File: src/rtl/gate_arb_pkg.sv
// rtl/gate_arb_pkg.sv - shared FSM state type and evaluation function for gate_arb
package gate_arb_pkg;

    typedef enum logic [1:0] {
        ST_IDLE = 2'd0,
        ST_EVAL = 2'd1,
        ST_RESP = 2'd2
    } state_t;

    function automatic logic eval_fn(input logic in1, input logic in2, input logic in3);
        return ~(in1 ^ in2) ^ in3;
    endfunction

endpackage

File: src/rtl/gate_eval.sv
// rtl/gate_eval.sv - combinational evaluator dout = ~(in1 ^ in2) ^ in3
module gate_eval
    import gate_arb_pkg::*;
(
    input  logic in1,
    input  logic in2,
    input  logic in3,
    output logic dout
);

    assign dout = eval_fn(in1, in2, in3);

endmodule

File: src/rtl/gate_arb.sv
// rtl/gate_arb.sv - arbitrates N_REQ requesters onto one shared evaluator (IDLE/EVAL/RESP)
// GATE_ARB_RR_EN selects round-robin arbitration; default is fixed lowest-index priority.
module gate_arb
    import gate_arb_pkg::*;
#(
    parameter int N_REQ = 3,
    parameter int IDW   = $clog2(N_REQ)
) (
    input  logic               clk,
    input  logic               areset,
    input  logic [N_REQ-1:0]   req,
    input  logic [3*N_REQ-1:0] op_in,
    output logic [N_REQ-1:0]   gnt,
    output logic               busy,
    output logic               rsp_valid,
    output logic [IDW-1:0]     rsp_id,
    output logic               rsp_dout
);

    state_t           state, state_next;
    logic [N_REQ-1:0] gnt_next;
    logic             rsp_valid_next;
    logic             found;
    logic [IDW-1:0]   win, win_q;
    logic [2:0]       ops_q;
    logic             eval_dout;

`ifdef GATE_ARB_RR_EN
    logic [IDW-1:0]     ptr;
    logic [2*N_REQ-1:0] rot;

    // Rotating a doubled copy puts requester ptr at bit 0, so the search order starts at ptr.
    always_comb begin
        rot   = {req, req} >> ptr;
        found = 1'b0;
        win   = '0;
        for (int k = 0; k < N_REQ; k++) begin
            if (!found && rot[k]) begin
                found = 1'b1;
                win   = IDW'((int'(ptr) + k) % N_REQ);
            end
        end
    end

    always_ff @(posedge clk or posedge areset) begin
        if (areset) begin
            ptr <= '0;
        end else if (state == ST_IDLE && found) begin
            ptr <= (win == IDW'(N_REQ - 1)) ? '0 : win + IDW'(1);
        end
    end
`else
    always_comb begin
        found = 1'b0;
        win   = '0;
        for (int k = 0; k < N_REQ; k++) begin
            if (!found && req[k]) begin
                found = 1'b1;
                win   = IDW'(k);
            end
        end
    end
`endif

    always_comb begin
        state_next     = state;
        gnt_next       = '0;
        rsp_valid_next = 1'b0;
        case (state)
            ST_IDLE: begin
                if (found) begin
                    state_next = ST_EVAL;
                    gnt_next   = N_REQ'(1) << win;
                end
            end
            ST_EVAL: begin
                state_next     = ST_RESP;
                rsp_valid_next = 1'b1;
            end
            ST_RESP: state_next = ST_IDLE;
            default: state_next = ST_IDLE;
        endcase
    end

    always_ff @(posedge clk or posedge areset) begin
        if (areset) begin
            state     <= ST_IDLE;
            gnt       <= '0;
            rsp_valid <= 1'b0;
        end else begin
            state     <= state_next;
            gnt       <= gnt_next;
            rsp_valid <= rsp_valid_next;
        end
    end

    // Operands are captured only at the grant edge; rsp_id/rsp_dout hold between strobes.
    always_ff @(posedge clk or posedge areset) begin
        if (areset) begin
            ops_q    <= '0;
            win_q    <= '0;
            rsp_id   <= '0;
            rsp_dout <= 1'b0;
        end else begin
            if (state == ST_IDLE && found) begin
                ops_q <= op_in[3*win +: 3];
                win_q <= win;
            end
            if (state == ST_EVAL) begin
                rsp_id   <= win_q;
                rsp_dout <= eval_dout;
            end
        end
    end

    gate_eval u_eval (
        .in1  (ops_q[2]),
        .in2  (ops_q[1]),
        .in3  (ops_q[0]),
        .dout (eval_dout)
    );

    assign busy = (state != ST_IDLE);

endmodule

File: config.mk
export PLATFORM = asap7
export DESIGN_NAME = gate_arb
export DESIGN_NICKNAME = d
export VERILOG_FILES = /design/src/rtl/gate_arb_pkg.sv /design/src/rtl/gate_eval.sv /design/src/rtl/gate_arb.sv
export SDC_FILE = /design/constraint.sdc
export NUM_CORES = 1
export LEC_CHECK = 0
export BUFFER_PORTS_ARGS = -buffer_cell BUFx2_ASAP7_75t_R
export CAP_MARGIN = 10
export CORE_UTILIZATION = 54
export CORNER = WC
export DETAILED_ROUTE_END_ITERATION = 10
export GPL_TIMING_DRIVEN = 0
export PLACE_DENSITY = 0.83
export RECOVER_POWER = 100
export SYNTH_ARGS = -nofsm -noshare
export SYNTH_HDL_FRONTEND = slang
export SYNTH_SLANG_ARGS = --single-unit
File: constraint.sdc
# times in ps, capacitances in fF
create_clock -name clk -period 592 [get_ports clk]
set_input_delay 0 -clock clk [delete_from_list [all_inputs] [get_ports clk]]
set_output_delay 0 -clock clk [all_outputs]
set_load 1 [all_outputs]
File: asap7_excerpts/config.mk
# From asap7/config.mk (excerpt)
# A value set with ?= is a default, which the design's own settings replace.
export DONT_USE_CELLS          = *x1p*_ASAP7* *xp*_ASAP7*
export DONT_USE_CELLS          += SDF* ICG*
export IO_PLACER_H             ?= M4
export IO_PLACER_V             ?= M5
export MIN_ROUTING_LAYER       ?= M2
export MIN_CLK_ROUTING_LAYER   ?= M4
export MAX_ROUTING_LAYER       ?= M7
File: asap7_excerpts/tech.lef
# From asap7/lef/asap7_tech_1x_201209.lef (excerpt)
LAYER M1
  TYPE ROUTING ;
  DIRECTION VERTICAL ;
  PITCH 0.036 ;
  WIDTH 0.018 ;
END M1
LAYER M2
  TYPE ROUTING ;
  DIRECTION HORIZONTAL ;
  WIDTH 0.018 ;
  PITCH 0.045 0.036 ;
END M2
LAYER M3
  TYPE ROUTING ;
  DIRECTION VERTICAL ;
  PITCH 0.036 ;
  WIDTH 0.018 ;
END M3
LAYER M4
  TYPE ROUTING ;
  DIRECTION HORIZONTAL ;
  PITCH 0.048 ;
  WIDTH 0.024 ;
END M4
LAYER M5
  TYPE ROUTING ;
  DIRECTION VERTICAL ;
  PITCH 0.048 ;
  WIDTH 0.024 ;
END M5
LAYER M6
  TYPE ROUTING ;
  DIRECTION HORIZONTAL ;
  PITCH 0.064 ;
  WIDTH 0.032 ;
END M6
LAYER M7
  TYPE ROUTING ;
  DIRECTION VERTICAL ;
  PITCH 0.064 ;
  WIDTH 0.032 ;
  TYPE ROUTING ;
  DIRECTION VERTICAL ;
END M7
# From asap7/lef/asap7sc7p5t_28_R_1x_220121a.lef (excerpt)
SITE asap7sc7p5t
  CLASS CORE ;
  SIZE 0.054 BY 0.270 ;
END asap7sc7p5t
File: asap7_excerpts/setRC.tcl
# From asap7/setRC.tcl (excerpt)
# kohm/um and fF/um, for estimates until the routed wires are extracted.
set_layer_rc -layer M2 -resistance 4.62311E-02 -capacitance 1.84542E-01
set_layer_rc -layer M3 -resistance 3.63251E-02 -capacitance 1.53955E-01
set_layer_rc -layer M4 -resistance 2.03083E-02 -capacitance 1.89434E-01
set_layer_rc -layer M5 -resistance 1.93005E-02 -capacitance 1.71593E-01
set_layer_rc -layer M6 -resistance 1.18619E-02 -capacitance 1.76146E-01
set_layer_rc -layer M7 -resistance 1.25311E-02 -capacitance 1.47030E-01
set_wire_rc -signal -resistance 3.23151E-02 -capacitance 1.73323E-01
set_wire_rc -clock -resistance 5.13971E-02 -capacitance 1.44549E-01
File: asap7_excerpts/cells.lib
/* An excerpt, not the whole library; the values are those that the flow read. It holds, for a
   selection of cell families, the type with the most total area after synthesis. Some cells of the
   worst setup path after synthesis are included. Delay tables are given for some arcs of that path,
   cut to the rows and columns near its slews and loads. Where several tables fit an arc's edges,
   the slowest sets its delay; tables that set no delay on this path are left out. Units and nominal
   conditions, the same in each file, are given once. Everything else is left out. */
/* asap7/lib/NLDM/asap7sc7p5t_INVBUF_RVT_SS_nldm_220122.lib.gz */
library (asap7sc7p5t_INVBUF_RVT_SS_nldm_211120) {
  delay_model : table_lookup;
  capacitive_load_unit (1,ff);
  leakage_power_unit : "1pW";
  time_unit : "1ps";
  voltage_unit : "1V";
  nom_temperature : 100;
  nom_voltage : 0.63;
  operating_conditions (PVT_0P63V_100C) {
    process : 1;
    temperature : 100;
    voltage : 0.63;
  }
  lu_table_template (delay_template_7x7_x1) {
    variable_1 : input_net_transition;
    variable_2 : total_output_net_capacitance;
  }
  cell (BUFx10_ASAP7_75t_R) {
    area : 0.20412;
    pin (Y) {
      direction : output;
      function : "A";
      timing () {
        related_pin : "A";
        timing_sense : positive_unate;
        timing_type : combinational;
        cell_rise (delay_template_7x7_x1) {
          index_1 ("10, 20, 40");
          index_2 ("5.76, 11.52");
          values ( \
            "29.3173, 34.1807", \
            "33.1898, 38.0501", \
            "40.5484, 45.3719" \
          );
        }
      }
    }
    pin (A) {
      direction : input;
      capacitance : 1.12356;
    }
  }
  cell (INVx1_ASAP7_75t_R) {
    area : 0.04374;
    leakage_power () {
      value : 707.158;
    }
    pin (Y) {
      direction : output;
      function : "!A";
    }
    pin (A) {
      direction : input;
      capacitance : 0.578766;
    }
  }
}
/* asap7/lib/NLDM/asap7sc7p5t_OA_RVT_SS_nldm_211120.lib.gz */
library (asap7sc7p5t_OA_RVT_SS_nldm_211120) {
  lu_table_template (delay_template_7x7_x1) {
    variable_1 : input_net_transition;
    variable_2 : total_output_net_capacitance;
  }
  cell (OAI21x1_ASAP7_75t_R) {
    area : 0.11664;
    pin (Y) {
      direction : output;
      function : "(!A1 * !A2) + (!B)";
      timing () {
        related_pin : "B";
        timing_sense : negative_unate;
        timing_type : combinational;
        when : "(!A1 * A2)";
        cell_fall (delay_template_7x7_x1) {
          index_1 ("20, 40");
          index_2 ("0.72, 1.44");
          values ( \
            "16.2831, 19.6217", \
            "21.2404, 25.5968" \
          );
        }
      }
    }
    pin (A1) {
      direction : input;
      capacitance : 1.02824;
    }
    pin (A2) {
      direction : input;
      capacitance : 0.874367;
    }
    pin (B) {
      direction : input;
      capacitance : 1.16756;
    }
  }
  cell (OAI22x1_ASAP7_75t_R) {
    area : 0.1458;
    leakage_power () {
      value : 2409.13;
    }
    pin (Y) {
      direction : output;
      function : "(!A1 * !A2) + (!B1 * !B2)";
      timing () {
        related_pin : "B2";
        timing_sense : negative_unate;
        timing_type : combinational;
        when : "(A1 * A2 * !B1)";
        cell_rise (delay_template_7x7_x1) {
          index_1 ("10, 20");
          index_2 ("0.72, 1.44");
          values ( \
            "18.9897, 23.6786", \
            "21.9911, 26.6105" \
          );
        }
      }
    }
    pin (A1) {
      direction : input;
      capacitance : 0.986373;
    }
    pin (A2) {
      direction : input;
      capacitance : 1.12479;
    }
    pin (B1) {
      direction : input;
      capacitance : 0.900174;
    }
    pin (B2) {
      direction : input;
      capacitance : 1.03847;
    }
  }
}
/* asap7/lib/NLDM/asap7sc7p5t_SEQ_RVT_SS_nldm_220123.lib */
library (asap7sc7p5t_SEQ_RVT_SS_nldm_220123) {
  lu_table_template (delay_template_7x7) {
    variable_1 : input_net_transition;
    variable_2 : total_output_net_capacitance;
  }
  cell (DFFASRHQNx1_ASAP7_75t_R) {
    area : 0.37908;
    leakage_power () {
      value : 4004.39;
    }
    pin (QN) {
      direction : output;
      function : "IQN";
      timing () {
        related_pin : "CLK";
        timing_sense : non_unate;
        timing_type : rising_edge;
        cell_rise (delay_template_7x7) {
          index_1 ("5, 10, 20");
          index_2 ("1.44, 2.88, 5.76");
          values ( \
            "83.5419, 97.0244, 119.339", \
            "85.3986, 98.8772, 121.191", \
            "89.1247, 102.605, 124.919" \
          );
        }
      }
    }
    pin (CLK) {
      direction : input;
      capacitance : 0.433982;
    }
    pin (D) {
      direction : input;
      capacitance : 0.527811;
    }
    pin (RESETN) {
      direction : input;
      capacitance : 0.704025;
    }
    pin (SETN) {
      direction : input;
      capacitance : 1.02641;
    }
    ff (IQN,IQNN) {
      clear : "!SETN";
      clocked_on : "CLK";
      next_state : "!D";
      preset : "!RESETN";
    }
  }
}
/* asap7/lib/NLDM/asap7sc7p5t_SIMPLE_RVT_SS_nldm_211120.lib.gz */
library (asap7sc7p5t_SIMPLE_RVT_SS_nldm_211120) {
  lu_table_template (delay_template_7x7_x1) {
    variable_1 : input_net_transition;
    variable_2 : total_output_net_capacitance;
  }
  cell (AND3x1_ASAP7_75t_R) {
    area : 0.08748;
    pin (Y) {
      direction : output;
      function : "(A * B * C)";
      timing () {
        related_pin : "A";
        timing_sense : positive_unate;
        timing_type : combinational;
        cell_rise (delay_template_7x7_x1) {
          index_1 ("20, 40, 80, 160");
          index_2 ("0.72, 1.44, 2.88");
          values ( \
            "36.3848, 42.2546, 52.4902", \
            "42.2451, 48.0964, 58.3239", \
            "51.2541, 57.2655, 67.7861", \
            "64.2065, 70.3738, 81.1003" \
          );
        }
      }
    }
    pin (A) {
      direction : input;
      capacitance : 0.548668;
    }
    pin (B) {
      direction : input;
      capacitance : 0.511133;
    }
    pin (C) {
      direction : input;
      capacitance : 0.510343;
    }
  }
  cell (NAND2x1_ASAP7_75t_R) {
    area : 0.08748;
    leakage_power () {
      value : 1019.9;
    }
    pin (Y) {
      direction : output;
      function : "(!A) + (!B)";
    }
    pin (A) {
      direction : input;
      capacitance : 0.924899;
    }
    pin (B) {
      direction : input;
      capacitance : 0.924444;
    }
  }
  cell (NOR2x1_ASAP7_75t_R) {
    area : 0.08748;
    leakage_power () {
      value : 1352.53;
    }
    pin (Y) {
      direction : output;
      function : "(!A * !B)";
    }
    pin (A) {
      direction : input;
      capacitance : 0.940205;
    }
    pin (B) {
      direction : input;
      capacitance : 0.955654;
    }
  }
}
Cells and area after synthesis, for the excerpt's cell types
{ "synth_cell_usage": {"columns": ["cell", "n", "total_area_um2"], "rows": [
  ["DFFASRHQNx1", 14, 5.307],
  ["OAI22x1", 4, 0.583],
  ["INVx1", 11, 0.481],
  ["NOR2x1", 5, 0.437],
  ["NAND2x1", 4, 0.350],
  ["BUFx10", 1, 0.204],
  ["AND3x1", 2, 0.175],
  ["OAI21x1", 1, 0.117],
  ["other types (9)", 15, 1.677],
  ["total", 57, 9.331]
]} }

Slew, load and delay along the worst setup path after synthesis
Ideal clock, no wire load.
{ "synth_path_start": {"kind": "register -> register", "launch_clock_arrival_ps": 0.0} }
{ "synth_path_arcs": {"columns": ["cell", "pins", "edges", "input_slew_ps", "fanout", "load_fF", "arc_delay_ps", "out_arrival_ps"], "rows": [
  ["DFFASRHQNx1", "CLK -> QN", "rise -> rise", 0.0, 5, 2.91, 95.4, 95.4],
  ["AND3x1", "A -> Y", "rise -> rise", 62.6, 1, 1.12, 50.7, 146.1],
  ["BUFx10", "A -> Y", "rise -> rise", 26.8, 9, 8.01, 37.6, 183.7],
  ["OAI21x1", "B -> Y", "rise -> fall", 21.1, 1, 1.03, 18.0, 201.7],
  ["OAI22x1", "B2 -> Y", "fall -> rise", 19.6, 1, 0.53, 20.6, 222.3]
]} }
{ "synth_path_end": {"arrival_time_ps": 222.3, "required_time_ps": 553.0, "setup_slack_ps": 330.6} }

==> metrics.json <==
{
  "clock_tree": {
    "max-clock-path-buffers": 2,
    "cts.clk_slew.worst_paths_ps": 37,
    "cts_inserted_buffers": 3,
    "cts.htree.levels": 1,
    "clockRootBuffer": "BUFx2_ASAP7_75t_R",
    "cts_tree": "done",
    "insertion_delay_ps": 60,
    "cts_repair_resize_count": 0,
    "cts.sink_count": 14,
    "post_cts.repair.setup_buffers": 0
  },
  "logic_synthesis": {
    "synth-seq-cells": 14,
    "synth_commonest_cells": "14 x DFFASRHQNx1_ASAP7_75t_R, 11 x INVx1_ASAP7_75t_R, 5 x NOR2x1_ASAP7_75t_R, 4 x NAND2x1_ASAP7_75t_R, 4 x OAI22x1_ASAP7_75t_R",
    "yosys-top-cells-area": "DFFASRHQNx1_ASAP7_75t_R 57%, OAI22x1_ASAP7_75t_R 6.3%, INVx1_ASAP7_75t_R 5.2%",
    "ys.flop_type": "DFFASRHQNx1_ASAP7_75t_R",
    "synth-seq-area-share_pct": 56.88,
    "synth_top_cell_area_share_pct": 56.87,
    "post_synthesis_average_cell_area_sq_um": 0.1637,
    "largest_area_contributor_in_the_synthesized_netlist": "DFFASRHQNx1_ASAP7_75t_R",
    "async_flop_share_pct": 100.0,
    "synthCells": 57,
    "netlist_area_sq_um": 9.331,
    "yosysUniqueCellTypes": 17,
    "yosys_warnings": 1,
    "most_frequent_cell_after_synthesis": "DFFASRHQNx1_ASAP7_75t_R"
  },
  "worst_setup_path": {
    "crit_chain": "AND3x1 > BUFx2 > OAI21x1 > OAI22x1 > BUFx2",
    "endpoint_kind": "flip-flop",
    "path_common_cell": "BUFx2_ASAP7_75t_R",
    "critical_path.startpoint": "state[1]",
    "timing.critical_path.fanout_max": 9,
    "crit_path_start_kind": "flip-flop",
    "timing.rr.start": "state[1]",
    "criticalPathCategory": "flip-flop to flip-flop",
    "critical_path.slowest_cell": "DFFASRHQNx1_ASAP7_75t_R",
    "slowest_delay_ps": 112,
    "timing.critical_path.required_ps": 625,
    "timing.critical_path.arrival_ps": 365
  },
  "route": {
    "drc": 0,
    "routed_wire_per_std_cell_microns": 1.207,
    "ant_nets": 0,
    "dr.first_iter.drc_count": 7,
    "m4_routed_length_microns": 22,
    "wirelength_m2_microns": 49,
    "routed-via-count": 675,
    "drt-pass1-iter-count": 3,
    "avgViaCountPerCell": 5.000,
    "route.top_layer_used": "M5",
    "finalWirelength_microns": 163,
    "m3WireLength_microns": 82
  },
  "floorplanning": {
    "core_region_area_sq_um": 16.62,
    "num_io_pins": 22,
    "die_w_microns": 6.156,
    "floorplan.initialDensity_pct": 56.14,
    "die_area_sq_um": 37.90,
    "floorplan.rows": 15,
    "die_h_microns": 6.156
  },
  "power_and_ir_drop": {
    "power_density_nw_per_um2": 7424,
    "p_leak_nw": 110.2,
    "peakVddDrop_v": 0.002380
  },
  "timing": {
    "setup_tns_ps": 0,
    "fin_skew_ps": 3.998,
    "final-hold-violation-count": 0,
    "max_slew_margin_pct": 44.35,
    "worst_pin_slew_ps": 178.1,
    "setup_viol": 0,
    "max_freq_mhz": 3013,
    "slew_violations": 0,
    "timing.final.crit_share_pct": 56.07,
    "final_min_period_ps": 331.9,
    "setup_repair_after_global_routing_missed_its_margin": "false"
  },
  "finish": {
    "layout.cell_area.non_filler_sq_um": 13.19,
    "antennaDiodeCount": 0,
    "final_nets": 121,
    "fillerInstances": 77,
    "area_delta_synth_final_pct": 41.41,
    "drive_above_1_share_pct": 45.71
  },
  "outcome": {
    "outcome": "complete, no violations"
  },
  "grt": {
    "global_route.usage.total_pct": 6.256,
    "grt_first_pass_wirelength_microns": 282,
    "first_global_vias": 673,
    "global_route.overflow_total": 0,
    "largest_net_degree_at_the_start_of_global_routing": 15
  },
  "run": {
    "cap_viol_max_count": 0
  },
  "place": {
    "gpl.final_weighted_congestion": 0.4806,
    "port_buffers": 21,
    "placement.cell_area_sq_um": 12.31,
    "dp_hpwl_microns": 121.4
  },
  "worst_hold_path": {
    "hold_path.class": "input port to async pin"
  }
}
-- cell usage in the layout, fill, tap and decap left out, types with 2 or more instances in the layout --
cell and instances:
TIEHIx1_ASAP7_75t_R 14, NOR2x1_ASAP7_75t_R 5, XNOR2x2_ASAP7_75t_R 2, OA222x2_ASAP7_75t_R 2, BUFx2_ASAP7_75t_R 36, INVx1_ASAP7_75t_R 11
AO21x2_ASAP7_75t_R 2, OA21x2_ASAP7_75t_R 3, NAND2x1_ASAP7_75t_R 4, DFFASRHQNx1_ASAP7_75t_R 14, OAI22x1_ASAP7_75t_R 4, AND2x2_ASAP7_75t_R 2
AND3x1_ASAP7_75t_R 2
-- layout make-up --
| cell class | instances | area, sq um | share of cell area, % |
|---|---|---|---|
| Inverter | 11 | 0.4811 | 3.646 |
| Timing Repair Buffer | 32 | 2.333 | 17.68 |
| Sequential cell | 14 | 5.307 | 40.22 |
| Tap cell | 30 | 0.8748 | 6.630 |
| Multi-Input combinational cell | 30 | 3.295 | 24.97 |
| Clock buffer | 3 | 0.2187 | 1.657 |
| Buffer | 1 | 0.07290 | 0.5525 |
| Tie cell | 14 | 0.6124 | 4.641 |
-- layer usage --
layer / vias to the layer above / track usage, %
M1: 267 / -
M2: 356 / 11.40
M3: 43 / 12.22
M4: 9 / 3.783
M5: 0 / 3.641
M6: 0 / 0
M7: - / 0
-- repair_timing --
item / CTS / global route
endpoints found under the setup margin: 0 / 0
hold endpoints to repair: 19 / 0
hold buffers: 11 / 0
-- worst max-delay path: cells and delay by family (launching register included) --
family / cells / cell delay, ps
buffers and inverters: 2 / 89
AND/OR/NAND/NOR: 1 / 48
flip-flops: 1 / 112
AO/OA/AOI/OAI: 2 / 55
-- cells by family (layout without fill, tap and decap cells) --
logic type / after synthesis / count (layout) / share of synthesized area [%]
flip-flops: 14 / 14 / 56.88
XOR/XNOR: 2 / 2 / 3.437
buffers and inverters: 12 / 47 / 7.344
other: 1 / 14 / 0.4688
AND/OR/NAND/NOR: 15 / 15 / 14.22
AO/OA/AOI/OAI: 13 / 13 / 17.66
-- registers in the layout (all words and copies together), names as in the netlist --
signal and flops:
gnt 3, ops_q 3, rsp_id 2, state 2, win_q 2, rsp_dout 1
rsp_valid 1
-- stage by stage --
stage               setup WS [ps]  total power (W)  hold slack (ps)  util (%)  std cells
detailed placement          320.5       0.00008866            35.32     74.04        121
CTS                         289.8        0.0001008            4.433     80.18        135
finish                      260.1       0.00009796            2.040     79.39        135
global placement            323.1       0.00008779            34.81     74.04        121
floorplan                   330.6       0.00007843            1.685         -         70
global route                251.7        0.0001018            4.198     79.39        135
-- final timing paths --
path / endpoint / slack, ps / depth (start not counted)
min in group clk: ops_q[1] / 8 / 3
min reg2reg: win_q[1] / 87 / 1
max in group asynchronous: gnt[2] / 548 / 3
min: rsp_valid / 2 / 3
max: ops_q[0] / 260 / 5
max reg2reg: ops_q[0] / 260 / 5
-- report_power, final --
group / switching, W / internal, W
combinational: 0.0000204 / 0.0000252
clock: 0.00000650 / 0.00000408
sequential: 0.00000685 / 0.0000348
(Power assumes the default switching activity.)
